This design was run with a modified .lib file in place of the original IHP SG13G2 PDK's. Gate delays, capacitances and power were changed (see the excerpt below), so these are not the results of the original IHP SG13G2. The PDK's .lef, .gds and wire RC files are unchanged.

===== src/rtl/rca_16bit_pkg.sv =====
// Shared width constant and operand type for the 16-bit ripple-carry adder.
package rca_16bit_pkg;
  localparam int unsigned WIDTH = 16;
  typedef logic [WIDTH-1:0] operand_t;
endpackage


===== src/rtl/rca_16bit_full_adder.sv =====
// Single-bit full-adder cell; one instance per bit of the ripple chain.
module full_adder (
  input  logic a,
  input  logic b,
  input  logic cin,
  output logic sum,
  output logic cout
);
  assign sum  = a ^ b ^ cin;
  assign cout = (a & b) | (a & cin) | (b & cin);
endmodule


===== src/rtl/rca_16bit.sv =====
// Registered 16-bit ripple-carry adder with carry-out, signed overflow and a
// one-cycle valid pipeline. Only WIDTH = 16 is supported.
module rca_16bit
  import rca_16bit_pkg::*;
#(
  parameter int unsigned WIDTH = rca_16bit_pkg::WIDTH
) (
  input  logic             clk,
  input  logic             rst,
  input  logic [WIDTH-1:0] a,
  input  logic [WIDTH-1:0] b,
  input  logic             cin,
  input  logic             in_valid,
  output logic [WIDTH-1:0] sum,
  output logic             cout,
  output logic             ovf,
  output logic             out_valid
);

  logic [WIDTH-1:0] sum_d, sum_q;
  logic             cout_d, cout_q;
  logic             ovf_d, ovf_q;
  logic             valid_q;

  // Each cell owns its own carry nets so the chain is not one self-dependent vector.
  for (genvar i = 0; i < WIDTH; i++) begin : g_fa
    logic ci;
    logic co;
    if (i == 0) begin : g_first
      assign ci = cin;
    end else begin : g_next
      assign ci = g_fa[i-1].co;
    end
    full_adder u_fa (
      .a    (a[i]),
      .b    (b[i]),
      .cin  (ci),
      .sum  (sum_d[i]),
      .cout (co)
    );
  end

  // Signed overflow: carry into the sign bit differs from carry out of it.
  assign cout_d = g_fa[WIDTH-1].co;
  assign ovf_d  = g_fa[WIDTH-1].ci ^ g_fa[WIDTH-1].co;

  always_ff @(posedge clk) begin
    if (rst) begin
      sum_q   <= '0;
      cout_q  <= 1'b0;
      ovf_q   <= 1'b0;
      valid_q <= 1'b0;
    end else begin
      valid_q <= in_valid;
      if (in_valid) begin
        sum_q  <= sum_d;
        cout_q <= cout_d;
        ovf_q  <= ovf_d;
      end
    end
  end

  assign sum       = sum_q;
  assign cout      = cout_q;
  assign ovf       = ovf_q;
  assign out_valid = valid_q;

endmodule


===== config.mk =====
export PLATFORM = ihp-sg13g2
export DESIGN_NAME = rca_16bit
export DESIGN_NICKNAME = d
export VERILOG_FILES = /design/src/rtl/rca_16bit_pkg.sv /design/src/rtl/rca_16bit_full_adder.sv /design/src/rtl/rca_16bit.sv
export SDC_FILE = /design/constraint.sdc
export NUM_CORES = 1
export LEC_CHECK = 0
export ABC_CLOCK_PERIOD_IN_PS = 2000
export BUFFER_PORTS_ARGS = -buffer_cell sg13g2_buf_2
export CAP_MARGIN = 0
export CORE_MARGIN = 22
export CORE_UTILIZATION = 48
export CTS_CLUSTER_DIAMETER = 80
export DETAILED_ROUTE_END_ITERATION = 8
export LIB_FILES = /design/modified/sg13g2_stdcell_typ_1p20V_25C.lib
export PLACE_DENSITY = 0.89
export SETUP_SLACK_MARGIN = 0.15
export SLEW_MARGIN = 20
export SYNTH_ARGS = -nofsm -noshare
export SYNTH_HDL_FRONTEND = slang
export SYNTH_SLANG_ARGS = --single-unit

===== constraint.sdc =====
create_clock -name clk -period 2 [get_ports clk]
set_clock_uncertainty 0.1 [all_clocks]
set_input_delay 0.3 -clock clk [delete_from_list [all_inputs] [get_ports clk]]
set_output_delay 0.3 -clock clk [all_outputs]
set_load 0.03 [all_outputs]

===== ihp-sg13g2_excerpts/config.mk =====
# From ihp-sg13g2/config.mk (excerpt)
# The design's config.mk overrides what is set with ?=.
export DONT_USE_CELLS += \
sg13g2_lgcp_1 \
sg13g2_sighold \
sg13g2_slgcp_1 \
sg13g2_dfrbp_2
export IO_PLACER_V ?= Metal2
export IO_PLACER_H ?= Metal3
export MIN_ROUTING_LAYER    ?= Metal2
export MAX_ROUTING_LAYER    ?= Metal5

===== ihp-sg13g2_excerpts/tech.lef =====
# From ihp-sg13g2/lef/sg13g2_tech.lef (excerpt)
LAYER Metal2
  TYPE ROUTING ;
  DIRECTION VERTICAL ;
  PITCH 0.48 ;
  WIDTH 0.20 ;
END Metal2
LAYER Metal3
  TYPE ROUTING ;
  DIRECTION HORIZONTAL ;
  PITCH 0.42 ;
  WIDTH 0.20 ;
END Metal3
LAYER Metal4
  TYPE ROUTING ;
  DIRECTION VERTICAL ;
  PITCH 0.48 ;
  WIDTH 0.20 ;
END Metal4
LAYER Metal5
  TYPE ROUTING ;
  DIRECTION HORIZONTAL ;
  PITCH 0.42 ;
  WIDTH 0.20 ;
END Metal5
# From ihp-sg13g2/lef/sg13g2_stdcell.lef (excerpt)
SITE CoreSite
  CLASS CORE ;
  SIZE 0.48 BY 3.78 ;
END CoreSite

===== ihp-sg13g2_excerpts/setRC.tcl =====
# From ihp-sg13g2/setRC.tcl (excerpt)
# kohm/um and pF/um, for estimates until the routed wires are extracted.
set_layer_rc -layer Metal2 -resistance 2.53519E-03 -capacitance 1.69121E-04
set_layer_rc -layer Metal3 -resistance 1.54329E-03 -capacitance 1.82832E-04
set_layer_rc -layer Metal4 -resistance 6.31424E-04 -capacitance 1.66454E-04
set_layer_rc -layer Metal5 -resistance 6.84051E-04 -capacitance 8.57431E-05
set_wire_rc -signal -resistance 2.07259E-03 -capacitance 1.73072E-04
set_wire_rc -clock -resistance 2.48603E-03 -capacitance 1.44812E-04

===== ihp-sg13g2_excerpts/modified/cells.lib =====
/* modified .lib: these are not the original PDK's values */
/* Excerpt of the modified library that the flow read. Cells: for some kinds of gate, the type with
   the most total area after synthesis (run 1). Some cells of the worst setup path after layout (run
   1) are included. Some of that path's arcs have their delay table, with only the index points near
   the path's slews and loads. Of an arc's conditions, only those that set its delay on the path are
   kept. The other tables are samples, cut to their first index points. Everything else is left out.
   */
/* /design/modified/sg13g2_stdcell_typ_1p20V_25C.lib (modified) */
library (sg13g2_stdcell_typ_1p20V_25C) {
  delay_model : table_lookup;
  capacitive_load_unit (1,pf);
  leakage_power_unit : "1pW";
  time_unit : "1ns";
  voltage_unit : "1V";
  nom_voltage : 1.2;
  power_lut_template (POWER_7x7ds1) {
    variable_1 : input_transition_time;
    variable_2 : total_output_net_capacitance;
  }
  lu_table_template (TIMING_DELAY_7x7ds1) {
    variable_1 : input_net_transition;
    variable_2 : total_output_net_capacitance;
  }
  power_lut_template (passive_POWER_7x1ds1) {
    variable_1 : input_transition_time;
  }
  cell (sg13g2_a21oi_1) {
    area : 9.072;
    cell_leakage_power : 68.6862;
    pin (Y) {
      direction : "output";
      function : "!((A1*A2)+B1)";
      internal_power () {
        related_pin : "B1";
        rise_power (POWER_7x7ds1) {
          index_1 ("0.0186, 0.0966");
          index_2 ("0.001, 0.0234, 0.039");
          values ( \
            "0.00238116, 0.00285625, 0.00281243", \
            "0.00231805, 0.00259201, 0.00264301" \
          );
        }
      }
    }
    pin (A1) {
      direction : "input";
      capacitance : 0.00289336;
    }
    pin (A2) {
      direction : "input";
      capacitance : 0.00292751;
    }
    pin (B1) {
      direction : "input";
      capacitance : 0.00276316;
    }
  }
  cell (sg13g2_a21oi_2) {
    area : 14.5152;
    pin (Y) {
      direction : "output";
      function : "!((A1*A2)+B1)";
      timing () {
        related_pin : "A2";
        timing_sense : negative_unate;
        timing_type : combinational;
        cell_fall (TIMING_DELAY_7x7ds1) {
          index_1 ("0.0186, 0.0966, 0.174");
          index_2 ("0.001, 0.0468, 0.078");
          values ( \
            "0.0390961, 0.132408, 0.193982", \
            "0.0659525, 0.1683, 0.230363", \
            "0.0831711, 0.199277, 0.263908" \
          );
        }
      }
    }
    pin (A1) {
      direction : "input";
      capacitance : 0.00558052;
    }
    pin (A2) {
      direction : "input";
      capacitance : 0.00583707;
    }
    pin (B1) {
      direction : "input";
      capacitance : 0.00541451;
    }
  }
  cell (sg13g2_a22oi_1) {
    area : 10.8486;
    pin (Y) {
      direction : "output";
      function : "!((A1*A2)+(B1*B2))";
      timing () {
        related_pin : "B2";
        timing_sense : negative_unate;
        timing_type : combinational;
        when : "(A1 * !A2)";
        cell_fall (TIMING_DELAY_7x7ds1) {
          index_1 ("0.0966, 0.174, 0.3294");
          index_2 ("0.001, 0.0234, 0.039");
          values ( \
            "0.0574563, 0.163602, 0.225734", \
            "0.0712116, 0.198266, 0.264333", \
            "0.0898385, 0.252531, 0.329748" \
          );
        }
      }
    }
    pin (A1) {
      direction : "input";
      capacitance : 0.00297947;
    }
    pin (A2) {
      direction : "input";
      capacitance : 0.00297186;
    }
    pin (B1) {
      direction : "input";
      capacitance : 0.00291636;
    }
    pin (B2) {
      direction : "input";
      capacitance : 0.00289477;
    }
  }
  cell (sg13g2_and2_1) {
    area : 9.072;
    cell_leakage_power : 56.4201;
    pin (X) {
      direction : "output";
      function : "(A*B)";
      timing () {
        related_pin : "A";
        timing_sense : positive_unate;
        timing_type : combinational;
        cell_rise (TIMING_DELAY_7x7ds1) {
          index_1 ("0.0186, 0.0966");
          index_2 ("0.001, 0.0234");
          values ( \
            "0.0775681, 0.158046", \
            "0.11523, 0.196847" \
          );
        }
      }
    }
    pin (A) {
      direction : "input";
      capacitance : 0.00259341;
    }
    pin (B) {
      direction : "input";
      capacitance : 0.00258684;
    }
  }
  cell (sg13g2_buf_1) {
    area : 7.2576;
    cell_leakage_power : 76.1187;
    pin (X) {
      direction : "output";
      function : "A";
    }
    pin (A) {
      direction : "input";
      capacitance : 0.00330455;
    }
  }
  cell (sg13g2_buf_2) {
    area : 9.072;
    pin (X) {
      direction : "output";
      function : "A";
      timing () {
        related_pin : "A";
        timing_sense : positive_unate;
        timing_type : combinational;
        cell_fall (TIMING_DELAY_7x7ds1) {
          index_1 ("0.0186, 0.0966, 0.174");
          index_2 ("0.001, 0.0468");
          values ( \
            "0.0732572, 0.147082", \
            "0.116794, 0.192179", \
            "0.145418, 0.223088" \
          );
        }
      }
    }
    pin (A) {
      direction : "input";
      capacitance : 0.00382412;
    }
  }
  cell (sg13g2_dfrbpq_1) {
    area : 48.9888;
    cell_leakage_power : 219.522;
    pin (Q) {
      direction : "output";
      function : "IQ";
      timing () {
        related_pin : "CLK";
        timing_sense : non_unate;
        timing_type : rising_edge;
        cell_rise (TIMING_DELAY_7x7ds1) {
          index_1 ("0.0186, 0.0966, 0.174");
          index_2 ("0.001, 0.0234, 0.039");
          values ( \
            "0.181322, 0.257005, 0.307252", \
            "0.224904, 0.301254, 0.351635", \
            "0.25468, 0.33089, 0.381258" \
          );
        }
      }
    }
    pin (CLK) {
      direction : "input";
      capacitance : 0.00296356;
      internal_power () {
        rise_power (passive_POWER_7x1ds1) {
          index_1 ("0.0186, 0.0966");
          values ( \
            "0.0143608, 0.0138587" \
          );
        }
      }
    }
    pin (D) {
      direction : "input";
      capacitance : 0.00151899;
    }
    pin (RESET_B) {
      direction : "input";
      capacitance : 0.00544273;
    }
    ff (IQ,IQN) {
      clear : "RESET_B'";
      clocked_on : "CLK";
      next_state : "D";
    }
  }
  cell (sg13g2_inv_1) {
    area : 5.4432;
    cell_leakage_power : 37.1719;
    pin (Y) {
      direction : "output";
      function : "!(A)";
      timing () {
        related_pin : "A";
        timing_sense : negative_unate;
        timing_type : combinational;
        cell_rise (TIMING_DELAY_7x7ds1) {
          index_1 ("0.0186, 0.0966");
          index_2 ("0.001, 0.0234");
          values ( \
            "0.0289962, 0.119705", \
            "0.0561651, 0.179604" \
          );
        }
      }
    }
    pin (A) {
      direction : "input";
      capacitance : 0.00335492;
    }
  }
  cell (sg13g2_nand2_1) {
    area : 7.2576;
    cell_leakage_power : 45.4975;
    pin (Y) {
      direction : "output";
      function : "!(A*B)";
      timing () {
        related_pin : "A";
        timing_sense : negative_unate;
        timing_type : combinational;
        cell_rise (TIMING_DELAY_7x7ds1) {
          index_1 ("0.0186, 0.0966, 0.174");
          index_2 ("0.001, 0.0234, 0.039");
          values ( \
            "0.0184016, 0.0703568, 0.105378", \
            "0.0354015, 0.104906, 0.141176", \
            "0.0438852, 0.132279, 0.172882" \
          );
        }
      }
    }
    pin (A) {
      direction : "input";
      capacitance : 0.00386715;
    }
    pin (B) {
      direction : "input";
      capacitance : 0.00399068;
    }
  }
  cell (sg13g2_nor2_1) {
    area : 7.2576;
    cell_leakage_power : 48.0956;
    pin (Y) {
      direction : "output";
      function : "!(A+B)";
    }
    pin (A) {
      direction : "input";
      capacitance : 0.00288865;
    }
    pin (B) {
      direction : "input";
      capacitance : 0.00277311;
    }
  }
  cell (sg13g2_nor3_2) {
    area : 16.3296;
    pin (Y) {
      direction : "output";
      function : "!(A+B+C)";
      timing () {
        related_pin : "B";
        timing_sense : negative_unate;
        timing_type : combinational;
        cell_rise (TIMING_DELAY_7x7ds1) {
          index_1 ("0.0186, 0.0966");
          index_2 ("0.001, 0.0468");
          values ( \
            "0.0718142, 0.299028", \
            "0.0990604, 0.331322" \
          );
        }
      }
    }
    pin (A) {
      direction : "input";
      capacitance : 0.00547171;
    }
    pin (B) {
      direction : "input";
      capacitance : 0.00546421;
    }
    pin (C) {
      direction : "input";
      capacitance : 0.00529326;
    }
  }
  cell (sg13g2_o21ai_1) {
    area : 9.072;
    cell_leakage_power : 89.9144;
    pin (Y) {
      direction : "output";
      function : "!((A1+A2)*B1)";
      timing () {
        related_pin : "A2";
        timing_sense : negative_unate;
        timing_type : combinational;
        cell_fall (TIMING_DELAY_7x7ds1) {
          index_1 ("0.0186, 0.0966");
          index_2 ("0.001, 0.0234, 0.039");
          values ( \
            "0.0581972, 0.197836, 0.292833", \
            "0.0925971, 0.249737, 0.34596" \
          );
        }
      }
    }
    pin (A1) {
      direction : "input";
      capacitance : 0.00333783;
    }
    pin (A2) {
      direction : "input";
      capacitance : 0.00330719;
    }
    pin (B1) {
      direction : "input";
      capacitance : 0.00317753;
    }
  }
  cell (sg13g2_or2_1) {
    area : 9.072;
    cell_leakage_power : 58.5964;
    pin (X) {
      direction : "output";
      function : "(A+B)";
      timing () {
        related_pin : "A";
        timing_sense : positive_unate;
        timing_type : combinational;
        cell_rise (TIMING_DELAY_7x7ds1) {
          index_1 ("0.0186, 0.0966, 0.174");
          index_2 ("0.001, 0.0234");
          values ( \
            "0.0766587, 0.166384", \
            "0.127201, 0.217638", \
            "0.159796, 0.251415" \
          );
        }
      }
    }
    pin (A) {
      direction : "input";
      capacitance : 0.00320937;
    }
    pin (B) {
      direction : "input";
      capacitance : 0.00298626;
    }
  }
  cell (sg13g2_tiehi) {
    area : 7.2576;
    cell_leakage_power : 47.0335;
    pin (L_HI) {
      direction : "output";
      function : "1";
    }
  }
  cell (sg13g2_xnor2_1) {
    area : 14.5152;
    cell_leakage_power : 128.546;
    pin (Y) {
      direction : "output";
      function : "!(A^B)";
      timing () {
        related_pin : "A";
        timing_sense : non_unate;
        timing_type : combinational;
        cell_rise (TIMING_DELAY_7x7ds1) {
          index_1 ("0.0186, 0.0966");
          index_2 ("0.001, 0.0234");
          values ( \
            "0.0598357, 0.205057", \
            "0.0901316, 0.240441" \
          );
        }
      }
      internal_power () {
        related_pin : "B";
        rise_power (POWER_7x7ds1) {
          index_1 ("0.0186, 0.0966, 0.174");
          index_2 ("0.001, 0.0234, 0.039");
          values ( \
            "0.00739783, 0.00736709, 0.00719925", \
            "0.00708425, 0.00723086, 0.00719523", \
            "0.00708944, 0.00724383, 0.00719269" \
          );
        }
      }
    }
    pin (A) {
      direction : "input";
      capacitance : 0.00770185;
    }
    pin (B) {
      direction : "input";
      capacitance : 0.00697098;
    }
  }
}

(results with the modified .lib)
======== The excerpt's cells in the synthesized netlist (run 1) ========
instances and area
  library cell      number  area (um^2)
  dfrbpq_1          19      930.8
  xnor2_1           26      377.4
  a21oi_1           25      226.8
  nor2_1            31      225.0
  o21ai_1           17      154.2
  nand2_1           14      101.6
  inv_1             9       49.0
  a22oi_1           3       32.5
  buf_1             4       29.0
  or2_1             3       27.2
  and2_1            2       18.1
  nor3_2            1       16.3
  a21oi_2           1       14.5
  buf_2             1       9.1
  tiehi             1       7.3
  other types (10)  51      544.3
  total             208     2763.2

======== Cell delays on the worst setup path of the routed design (run 1) ========
With extracted wires. A load is pins plus wire; the timer also models wire resistance, so a delay can differ from the table's value at that load.
launch
  path type ............................... in2reg
  arrival at the input port ............... 0.3000 ns
arcs
  library cell  arc      edges         wire delay to the input (ns)  input slew (ns)  fanout  output load (pF)  arc delay (ns)  output arrival (ns)
  buf_16        A -> X   rise -> rise  0.0004                        0.0009           3       0.0191            0.0612          0.3616
  a21oi_2       A2 -> Y  rise -> fall  0.0001                        0.0214           2       0.0138            0.0661          0.4278
  nor3_2        C -> Y   fall -> rise  0.0002                        0.0550           1       0.0068            0.0928          0.5208
  o21ai_1       A2 -> Y  rise -> fall  0.0001                        0.0908           1       0.0050            0.1181          0.6390
  buf_2         A -> X   fall -> fall  0.0000                        0.0732           3       0.0169            0.1296          0.7686
  a221oi_1      B1 -> Y  fall -> rise  0.0004                        0.0469           4       0.0231            0.2917          1.0608
  nor4_2        A -> Y   rise -> fall  0.0002                        0.3277           1       0.0070            0.1397          1.2006
  nor3_2        B -> Y   fall -> rise  0.0001                        0.0953           3       0.0141            0.1650          1.3657
  a22oi_1       B2 -> Y  rise -> fall  0.0001                        0.1406           4       0.0186            0.1576          1.5234
  buf_1         A -> X   fall -> fall  0.0003                        0.1382           1       0.0090            0.1400          1.6637
  xnor2_1       A -> Y   fall -> rise  0.0001                        0.0477           1       0.0056            0.1015          1.7652
  a21oi_1       A2 -> Y  rise -> fall  0.0001                        0.0940           1       0.0062            0.0916          1.8569
  nor2_1        B -> Y   fall -> rise  0.0001                        0.0769           1       0.0021            0.0663          1.9233
at the end point
  arrival ................................. 1.9233 ns
  required time ........................... 2.0093 ns
  setup slack ............................. 0.0860 ns

(results with the modified .lib)
==> results of run 1 <==
-- registers in the layout (all words and copies together), names as in the netlist --
register   cells
sum           16
cout           1
out_valid      1
ovf            1
-- layer usage --
metal / wire length, um / track usage / part of all wire / vias to the layer above
Metal1: - / - / - / 913
Metal2: 3464 / 0.1654 / 0.55 / 721
Metal3: 2768 / 0.09446 / 0.44 / 28
Metal4: 117 / 0 / 0.018 / 0
Metal5: 0 / 0 / 0 / -
-- critical path, delay by kind of cell --
kind,cells,cell delay (ns)
XOR/XNOR,1,0.10
buffers and inverters,3,0.33
AND/OR/NAND/NOR,4,0.47
AO/OA/AOI/OAI,5,0.73
-- power by group --
group	total (mW)	internal, mW	switching [mW]
registers	0.737	0.725	0.0119
clock network	0.181	0.0857	0.0956
logic	0.309	0.129	0.180
total	1.23	0.940	0.287
-- worst max-delay path by stage --
stage / startpoint / end / cells past startpoint
2_1_floorplan: a[1] / sum[10] / 10
3_3_place_gp: a[1] / cout / 11
3_5_place_dp: a[1] / cout / 11
4_1_cts: b[0] / ovf / 13
5_1_grt: a[0] / sum[15] / 13
6_report: b[0] / sum[15] / 13
-- layout by cell type, fill, tap and decap left out --
| cell type | n |
|---|---|
| sg13g2_a21o_1 | 3 |
| sg13g2_a21oi_1 | 24 |
| sg13g2_a21oi_2 | 2 |
| sg13g2_a221oi_1 | 5 |
| sg13g2_a22oi_1 | 3 |
| sg13g2_and2_1 | 2 |
| sg13g2_buf_1 | 31 |
| sg13g2_buf_16 | 4 |
| sg13g2_buf_2 | 53 |
| sg13g2_buf_4 | 5 |
| sg13g2_dfrbpq_1 | 19 |
| sg13g2_inv_1 | 9 |
| sg13g2_nand2_1 | 14 |
| sg13g2_nand2b_1 | 3 |
| sg13g2_nand2b_2 | 1 |
| sg13g2_nand3_1 | 5 |
| sg13g2_nand3b_1 | 2 |
| sg13g2_nor2_1 | 30 |
| sg13g2_nor2_2 | 3 |
| sg13g2_nor2b_1 | 16 |
| sg13g2_nor3_1 | 3 |
| sg13g2_nor3_2 | 4 |
| sg13g2_nor4_1 | 1 |
| sg13g2_nor4_2 | 2 |
| sg13g2_o21ai_1 | 17 |
| sg13g2_or2_1 | 3 |
| sg13g2_tiehi | 19 |
| sg13g2_xnor2_1 | 26 |
| sg13g2_xor2_1 | 5 |
-- kinds of logic (layout without fill, tap and decap cells) --
group,count (synthesis),after routing,share of synthesized area
AO/OA/AOI/OAI,54,54,0.1950
XOR/XNOR,31,31,0.1628
buffers and inverters,14,102,0.03152
flip-flops,19,19,0.3368
other,1,19,0.002627
AND/OR/NAND/NOR,89,89,0.2712
-- timing repair --
item / CTS / global route
setup buffers: 5 / 3
setup endpoints to repair: 6 / 8
gates resized for setup: 13 / 5
pin swaps: 10 / 12
-- area by class of cell --
type                       instances  area, um2
sequential                        19      930.8
tie                               19      137.9
fill                             261       1539
multi-input combinational        174       1796
timing repair buffer              87      880.0
clock buffer                       6      79.83
inverter                           9      48.99
==> flow_summary.ini, run 1 <==
[setup_path]
worstPathCellList = buf_16, a21oi_2, nor3_2, o21ai_1, buf_2, a221oi_1, nor4_2, nor3_2, a22oi_1, buf_1, xnor2_1, a21oi_1, nor2_1
timing.setup.critical_path_class = input port to flop
rr_worst_depth = 3
cpMostUsedCell = sg13g2_nor3_2
max_stage_delay_ns = 0.29
slowest_stage_cell_crit_path = sg13g2_a221oi_1
ff2ff_setup_slack_ns = 1.27
startpoint_type = input port
critPathCaptureType = flop
critical_path_peak_fanout = 4
cp_data_arrival_time_ns = 1.92
crit-reg2reg-capture = sum[9]
crit-reg2reg-launch = sum[9]
critPathRequiredTime_ns = 2.01

[worst_hold_path]
min-delay-start = rst
worst_hold_path_endpoint = sum[9]
worstHoldPathType = input port to flop
hold-path-cell-count = 2

[logic_synthesis]
netlist.top_cell.by_area = sg13g2_dfrbpq_1
synthDominantCellAreaShare = 0.3368
number_of_synthesized_register_bits = 19
synth_top_flop_cell = sg13g2_dfrbpq_1
synthDistinctLibCells = 25
synthTopCellsByCount = 31 x sg13g2_nor2_1, 26 x sg13g2_xnor2_1, 25 x sg13g2_a21oi_1
netlist_top_cells_area = sg13g2_dfrbpq_1 34%, sg13g2_xnor2_1 14%, sg13g2_a21oi_1 8.2%, sg13g2_nor2_1 8.1%, sg13g2_o21ai_1 5.6%
post-synth-top-count-cell = sg13g2_nor2_1
syn_inst = 208
cell_area_synth_um2 = 2763
synthesis.area_per_instance_um2 = 13.29
synth_sequential_area_ratio = 0.3368
yosys_warnings = 1

[power_and_ir_drop]
power_per_cell_area_nw_per_um2 = 316.9
worst_vdd_rail_ir_drop_uv = 1315
power_leakage_nw = 89.00
finalPower_mw = 1.227

[sta]
postLayoutSetupSlackWorst_ns = 0.08596
final.period_utilization = 0.9570
drv_fanout = 0
sum_neg_setup_slack_ns = 0
rsz0062_at_grt = yes
hold-worst-slack_ns = 0.1672
fmax_mhz = 522.5
finalHoldViolCount = 0
max_slew.worst_pin.slew_ns = 0.3277
final_setup_fails = 0
max_slew_margin = 0.8693
period_needed_ns = 1.914
drv_slew = 0

[route]
wl_um = 6350
average_wire_per_cell_in_the_routed_design_um = 20.22
firstDrtPassIters = 4
route.antenna.remaining_nets = 0
dr.first_iter.drc_count = 91
dr_total_vias = 1662
drt-vias-per-instance = 5.293
remaining_drc_errors = 0

[clock_network]
clock_pin_slew_on_the_worst_setup_and_hold_paths_ns = 0.05
numClockSinks = 19
cts_max_path_buffers = 2
cts_hold_buf = 0
cts-htree-levels = 2
ctsRootBufferMaster = sg13g2_buf_4
clk-insertion-delay-late_ns = 0.25
tritoncts.num_buffers = 5
tritoncts = built

[floorplan]
die_y_um = 119.9
rows = 19
floorplan.io_pins = 55
placeable_core_area_um2 = 5412
floorplan.initialDensity = 0.5106
nWellTaps = 0
dieArea_um2 = 14370
die_w_um = 119.9

[global_routing]
first_pass_grt_wire_length_um = 10040
maximum_number_of_pins_on_one_net_before_global_route_repair = 9
antenna_found_initial = 0
number_of_global_route_vias_before_repair = 1634
grt_remaining_overflow = 0
grt_usage = 0.06268

[placement]
hpwl_um = 5048
gp_congestion = 0.5364
placement.io_buffers = 54
postPlaceCellArea_um2 = 3527
worst_setup_slack_post_dpl_ns = -0.2343
placedCellCount = 300

[flow_run]
drv.max_cap_violation_count = 0

[cells_and_area]
fin_cells = 314
final_area_um2 = 3874
finish.utilization = 0.7157
synthToLayoutAreaGrowth_pct = 40.18
antenna_cells_inserted = 0
num-nets-final = 351
layout-drive-gt1-share = 0.2357

[outcome]
outcome = finished, final reports clean
Power figures use the tool's default switching activity.
==> inputs of run 2 (changes only) <==
--- a/config.mk
+++ b/config.mk
@@ -5,15 +5,17 @@
 export SDC_FILE = /design/constraint.sdc
 export NUM_CORES = 1
 export LEC_CHECK = 0
-export ABC_CLOCK_PERIOD_IN_PS = 2000
+export ABC_CLOCK_PERIOD_IN_PS = 2300
 export BUFFER_PORTS_ARGS = -buffer_cell sg13g2_buf_2
 export CAP_MARGIN = 0
 export CORE_MARGIN = 22
-export CORE_UTILIZATION = 48
+export CORE_UTILIZATION = 57
 export CTS_CLUSTER_DIAMETER = 80
 export DETAILED_ROUTE_END_ITERATION = 8
+export GPL_TIMING_DRIVEN = 0
 export LIB_FILES = /design/modified/sg13g2_stdcell_typ_1p20V_25C.lib
-export PLACE_DENSITY = 0.89
+export PLACE_DENSITY = 0.95
+export RECOVER_POWER = 100
 export SETUP_SLACK_MARGIN = 0.15
 export SLEW_MARGIN = 20
 export SYNTH_ARGS = -nofsm -noshare
==> constraint.sdc (replaced) <==
create_clock -name clk -period 2.3 [get_ports clk]
set_clock_uncertainty 0.1 [all_clocks]
set_input_delay 0.345 -clock clk [delete_from_list [all_inputs] [get_ports clk]]
set_output_delay 0.345 -clock clk [all_outputs]
set_load 0.03 [all_outputs]
(results with the modified .lib)
==> flow_summary.ini, run 2 (synthesis gave the netlist of run 1 again) <==
[power_and_ir_drop]
power.clock.fraction = 0.119
finalPower_mw = 0.9939
worst_vdd_rail_ir_drop_uv = 1904
p_switching_mw = 0.2368
p_int_mw = 0.7570
power_per_cell_area_nw_per_um2 = 288.0
sw_frac_of_total = 0.2383
share_seq_of_total_power = 0.641
comb_power_share = 0.239
power_leakage_nw = 65.15

[sta]
final.period_utilization = 0.8884
period_needed_ns = 2.043
drv_slew = 0
drv_fanout = 0
final_setup_fails = 0
max_slew_margin = 0.8887
finalHoldViolCount = 0
rsz0062_at_grt = no
max_slew.worst_pin.slew_ns = 0.2792
fmax_mhz = 489.4

[route]
dr.first_iter.drc_count = 68
average_wire_per_cell_in_the_routed_design_um = 21.08
remaining_drc_errors = 0
wl_um = 6177
dr_total_vias = 1556
firstDrtPassIters = 4
route.antenna.remaining_nets = 0
drt-vias-per-instance = 5.311

[floorplan]
nWellTaps = 0
rows = 18
die_w_um = 113.6
die_y_um = 113.6
dieArea_um2 = 12910
placeable_core_area_um2 = 4703
floorplan.initialDensity = 0.5876
floorplan.io_pins = 55

[setup_path]
critPathCaptureType = flop
max_stage_delay_ns = 0.26
worstPathCellList = buf_2, a21oi_1, nor3_1, o21ai_1, buf_1, a221oi_1, nor4_1, nor3_2, a22oi_1, buf_2, o21ai_1, a21oi_1, nor2_1
slowest_stage_cell_crit_path = sg13g2_a221oi_1
timing.setup.critical_path_class = input port to flop
startpoint_type = input port
cp.depth = 13
critPathRequiredTime_ns = 2.32
buffering_stage_count_on_the_worst_path_with_inverters_included = 3
critical_path_peak_fanout = 5
cpLargestDelayFamily = compound AO/OA/AOI/OAI gates
rr_worst_depth = 3
ff2ff_setup_slack_ns = 1.55
cp_data_arrival_time_ns = 2.06

[cells_and_area]
synthToLayoutAreaGrowth_pct = 24.89
antenna_cells_inserted = 0
finish.utilization = 0.7338
layout-drive-gt1-share = 0.1468
largest_register_ffs = 16
final_area_um2 = 3451
commonest_non_fill_non_tap_cell_in_the_layout = sg13g2_buf_2
num-nets-final = 330
most_frequent_cells_in_the_layout = 39 x sg13g2_buf_2, 33 x sg13g2_buf_1, 31 x sg13g2_nor2_1

[clock_network]
ctsRootBufferMaster = sg13g2_buf_2
clock_pin_slew_on_the_worst_setup_and_hold_paths_ns = 0.07
clk-insertion-delay-late_ns = 0.25
numClockSinks = 19
tritoncts.num_buffers = 5
cts_max_path_buffers = 2
cts-htree-levels = 2
tritoncts = built

[flow_run]
drv.max_cap_violation_count = 0

[global_routing]
maximum_number_of_pins_on_one_net_before_global_route_repair = 9
grt_usage = 0.06826
number_of_global_route_vias_before_repair = 1559
first_pass_grt_wire_length_um = 9381
grt_remaining_overflow = 0
antenna_found_initial = 0

[worst_hold_path]
worstHoldPathType = input port to flop
hold-path-cell-count = 2

[placement]
hpwl_um = 5159
gp_congestion = 0.5280
postPlaceCellArea_um2 = 3413
placement.io_buffers = 54

[outcome]
outcome = finished, final reports clean
==> run 2: cell types whose count changed in the layout (fill, tap and decap cells not counted), sizes merged <==
cell	change
buf	-21
==> run 2: layer usage <==
| layer | vias to the layer above | wire (um) | track usage |
|---|---|---|---|
| Metal1 | 868 | - | - |
| Metal2 | 662 | 3472 | 0.1897 |
| Metal5 | - | 0 | 0 |
| Metal4 | 0 | 150 | 0 |
| Metal3 | 26 | 2554 | 0.09607 |
==> run 2: through the flow <==
| step | setup TNS [ns] | hold slack [ns] | setup slack [ns] | instances |
|---|---|---|---|---|
| 2_1_floorplan | 0 | 0.3057 | 0.3426 | 226 |
| 3_3_place_gp | -0.2064 | 0.2276 | -0.06920 | 280 |
| 3_5_place_dp | -0.8405 | 0.2368 | -0.1836 | 284 |
| 4_1_cts | 0 | 0.1524 | 0.2159 | 292 |
| 5_1_grt | 0 | 0.1915 | 0.1081 | 293 |
| 6_report | 0 | 0.2146 | 0.2566 | 293 |
==> run 2: power groups by stage <==
stage	Sequential [mW]	Clock, mW	Combinational (mW)
detailed placement	0.650	0	0.239
global placement	0.648	0	0.229
global route	0.638	0.133	0.261
finish	0.637	0.119	0.238
floorplan	0.676	0	0.124
CTS	0.638	0.122	0.243
==> run 2: what timing repair did <==
| action | 4_1_cts | 5_1_grt |
|---|---|---|
| hold buffers | 0 | 0 |
| endpoints found under the setup margin | 4 | 5 |
| setup buffers | 2 | 1 |
| resized for setup | 0 | 1 |
| pin swaps | 1 | 2 |
==> run 2: cell type report <==
cell class              instances  area [um2]
multi-input cells             174        1740
repair buffers                 61       502.6
inverters                       9       48.99
plain buffers                   5       38.10
tie cells                      19       137.9
fillers                       256        1252
flip-flops and latches         19       930.8
clock buffers                   6       52.62
==> run 2: path summary, 6_finish.rpt <==
kind	startpoint	to
worst max-delay path	cin	cout
worst max register to register	sum[6]	sum[6]
worst min-delay path	rst	sum[15]
worst min register to register	sum[14]	sum[14]
==> inputs of run 3 (changes only) <==
--- a/config.mk
+++ b/config.mk
@@ -9,7 +9,7 @@
 export BUFFER_PORTS_ARGS = -buffer_cell sg13g2_buf_2
 export CAP_MARGIN = 0
 export CORE_MARGIN = 22
-export CORE_UTILIZATION = 57
+export CORE_UTILIZATION = 55
 export CTS_CLUSTER_DIAMETER = 80
 export DETAILED_ROUTE_END_ITERATION = 8
 export GPL_TIMING_DRIVEN = 0
@@ -20,4 +20,5 @@
 export SLEW_MARGIN = 20
 export SYNTH_ARGS = -nofsm -noshare
 export SYNTH_HDL_FRONTEND = slang
+export SYNTH_HIERARCHICAL = 1
 export SYNTH_SLANG_ARGS = --single-unit
(results with the modified .lib)
==> flow_summary.ini, run 3 <==
[worst_hold_path]
worst_hold_path_endpoint = sum[13]
min-delay-start = rst
hold-path-cell-count = 2
worstHoldPathType = input port to flop

[sta]
postLayoutSetupSlackWorst_ns = -1.263
period_needed_ns = 3.563
drv_slew = 0
rsz0062_at_grt = yes
finalHoldViolCount = 0
drv_fanout = 0
final.period_utilization = 1.549
max_slew.worst_pin.slew_ns = 0.2962
max_slew_margin = 0.8819
fmax_mhz = 280.7
final_setup_fails = 10
hold-worst-slack_ns = 0.1576

[logic_synthesis]
netlist.top_cell.by_area = sg13g2_dfrbpq_1
synth_top_flop_cell = sg13g2_dfrbpq_1
synthTopCellsByCount = 33 x sg13g2_xnor2_1, 32 x sg13g2_nor2_1, 23 x sg13g2_a21oi_1
synthDominantCellAreaShare = 0.3880
synth_sequential_area_ratio = 0.3880
synthesis.area_per_instance_um2 = 14.99
yosys_warnings = 19
syn_inst = 160
cell_area_synth_um2 = 2399
post-synth-top-count-cell = sg13g2_xnor2_1
number_of_synthesized_register_bits = 19
synthDistinctLibCells = 13
netlist_top_cells_area = sg13g2_dfrbpq_1 39%, sg13g2_xnor2_1 20%, sg13g2_nor2_1 9.7%, sg13g2_a21oi_1 8.7%, sg13g2_a21oi_2 6.7%

[setup_path]
crit-reg2reg-capture = ovf
crit-reg2reg-launch = ovf
cp_data_arrival_time_ns = 3.56
critical_path_peak_fanout = 4
ff2ff_setup_slack_ns = 1.63
cp-startpoint = cin
timing.setup.critical_path_class = input port to flop
cpMostUsedCell = sg13g2_nor2_2
critPathRequiredTime_ns = 2.30
critPathCaptureType = flop
max_stage_delay_ns = 0.14
slowest_stage_cell_crit_path = sg13g2_xnor2_1
startpoint_type = input port
buffering_stage_count_on_the_worst_path_with_inverters_included = 1
cpLargestDelayFamily = simple AND/OR/NAND/NOR gates
rr_worst_depth = 2

[placement]
gp_congestion = 0.5379
hpwl_um = 4251
placement.io_buffers = 54

[route]
drt-vias-per-instance = 4.977
route.antenna.remaining_nets = 0
wl_um = 5608
average_wire_per_cell_in_the_routed_design_um = 21.65
remaining_drc_errors = 0
dr.first_iter.drc_count = 55
dr_total_vias = 1289
firstDrtPassIters = 4

[clock_network]
numClockSinks = 19
tritoncts.num_buffers = 5
ctsRootBufferMaster = sg13g2_buf_2
cts_hold_buf = 0
clock_pin_slew_on_the_worst_setup_and_hold_paths_ns = 0.07
tritoncts = built
clk-insertion-delay-late_ns = 0.25
cts_max_path_buffers = 2
cts-htree-levels = 2

[cells_and_area]
largest_register_ffs = 16
filler_cell_count = 191
num-nets-final = 296
layout-drive-gt1-share = 0.3977
antenna_cells_inserted = 0
most_frequent_cells_in_the_layout = 40 x sg13g2_buf_1, 40 x sg13g2_buf_2, 33 x sg13g2_xnor2_1
synthToLayoutAreaGrowth_pct = 43.57

[floorplan]
dieArea_um2 = 12110
floorplan.initialDensity = 0.5676
placeable_core_area_um2 = 4226
die_y_um = 110.0
nWellTaps = 0
floorplan.io_pins = 55
die_w_um = 110.0
rows = 17

[global_routing]
number_of_global_route_vias_before_repair = 1294
maximum_number_of_pins_on_one_net_before_global_route_repair = 9
antenna_found_initial = 0
grt_usage = 0.06128
grt_remaining_overflow = 0
first_pass_grt_wire_length_um = 8121

[power_and_ir_drop]
power_leakage_nw = 47.70
finalPower_mw = 1.002
power_per_cell_area_nw_per_um2 = 291.0
worst_vdd_rail_ir_drop_uv = 3113

[outcome]
outcome = finished, violations left
violations = negative setup slack

[flow_run]
drv.max_cap_violation_count = 0
## run 3: cells by family (layout without fill, tap and decap cells)
family | Yosys count | count (layout) | share of synthesized area
DFF | 19 | 19 | 0.3880
other | 1 | 19 | 0.003026
xor gates and xnor gates | 33 | 33 | 0.1997
AOI/OAI and AO/OA | 35 | 35 | 0.1573
buffers and inverters | 5 | 86 | 0.03555
and+or+nand+nor | 67 | 67 | 0.2163
## run 3: timing repair
item                       in CTS  in global routing
resized for setup               6                 31
setup buffers                  12                  3
pin swaps                      17                 24
setup endpoints to repair      10                 12
## run 3: worst max-delay path by stage
stage,cells after the start,slack (ns),endpoint
final,35,-1.26,sum[15]
after global placement,35,-1.56,sum[15]
after floorplan,34,-1.23,sum[15]
after global routing,35,-1.51,sum[15]
after detailed placement,35,-1.70,sum[15]
after CTS,35,-1.24,sum[15]
## run 3: cell type report
cell class	count	area, um2	share of cell area
clock buffers	6	52.62	0.01528
plain buffers	4	63.50	0.01844
flip-flops and latches	19	930.8	0.2703
inverters	1	5.443	0.001581
multi-input cells	135	1577	0.4579
tie cells	19	137.9	0.04004
repair buffers	75	676.8	0.1965
## run 3: metrics by stage
stage / std cells / instance area, um2 / setup WS, ns / TNS (ns) / util
after floorplan: 178 / 2587 / -1.230 / -7.181 / -
after global placement: 232 / 3077 / -1.560 / -9.980 / 0.7282
after detailed placement: 238 / 3121 / -1.697 / -11.15 / 0.7385
after CTS: 256 / 3293 / -1.242 / -7.540 / 0.7793
after global routing: 259 / 3444 / -1.508 / -10.24 / 0.8149
final: 259 / 3444 / -1.263 / -7.946 / 0.8149
## run 3: where the power goes
| part | internal [mW] | switching (mW) |
|---|---|---|
| sequential | 0.623 | 0.0111 |
| clock | 0.0422 | 0.0772 |
| combinational | 0.0997 | 0.149 |
## run 3: metal layers
metal   up-vias  routed length [um]  global-route usage
Metal3        8                2166             0.08916
Metal4        0                  35                   0
Metal1      708                   -                   -
Metal5        -                   0                   0
Metal2      573                3406              0.1659
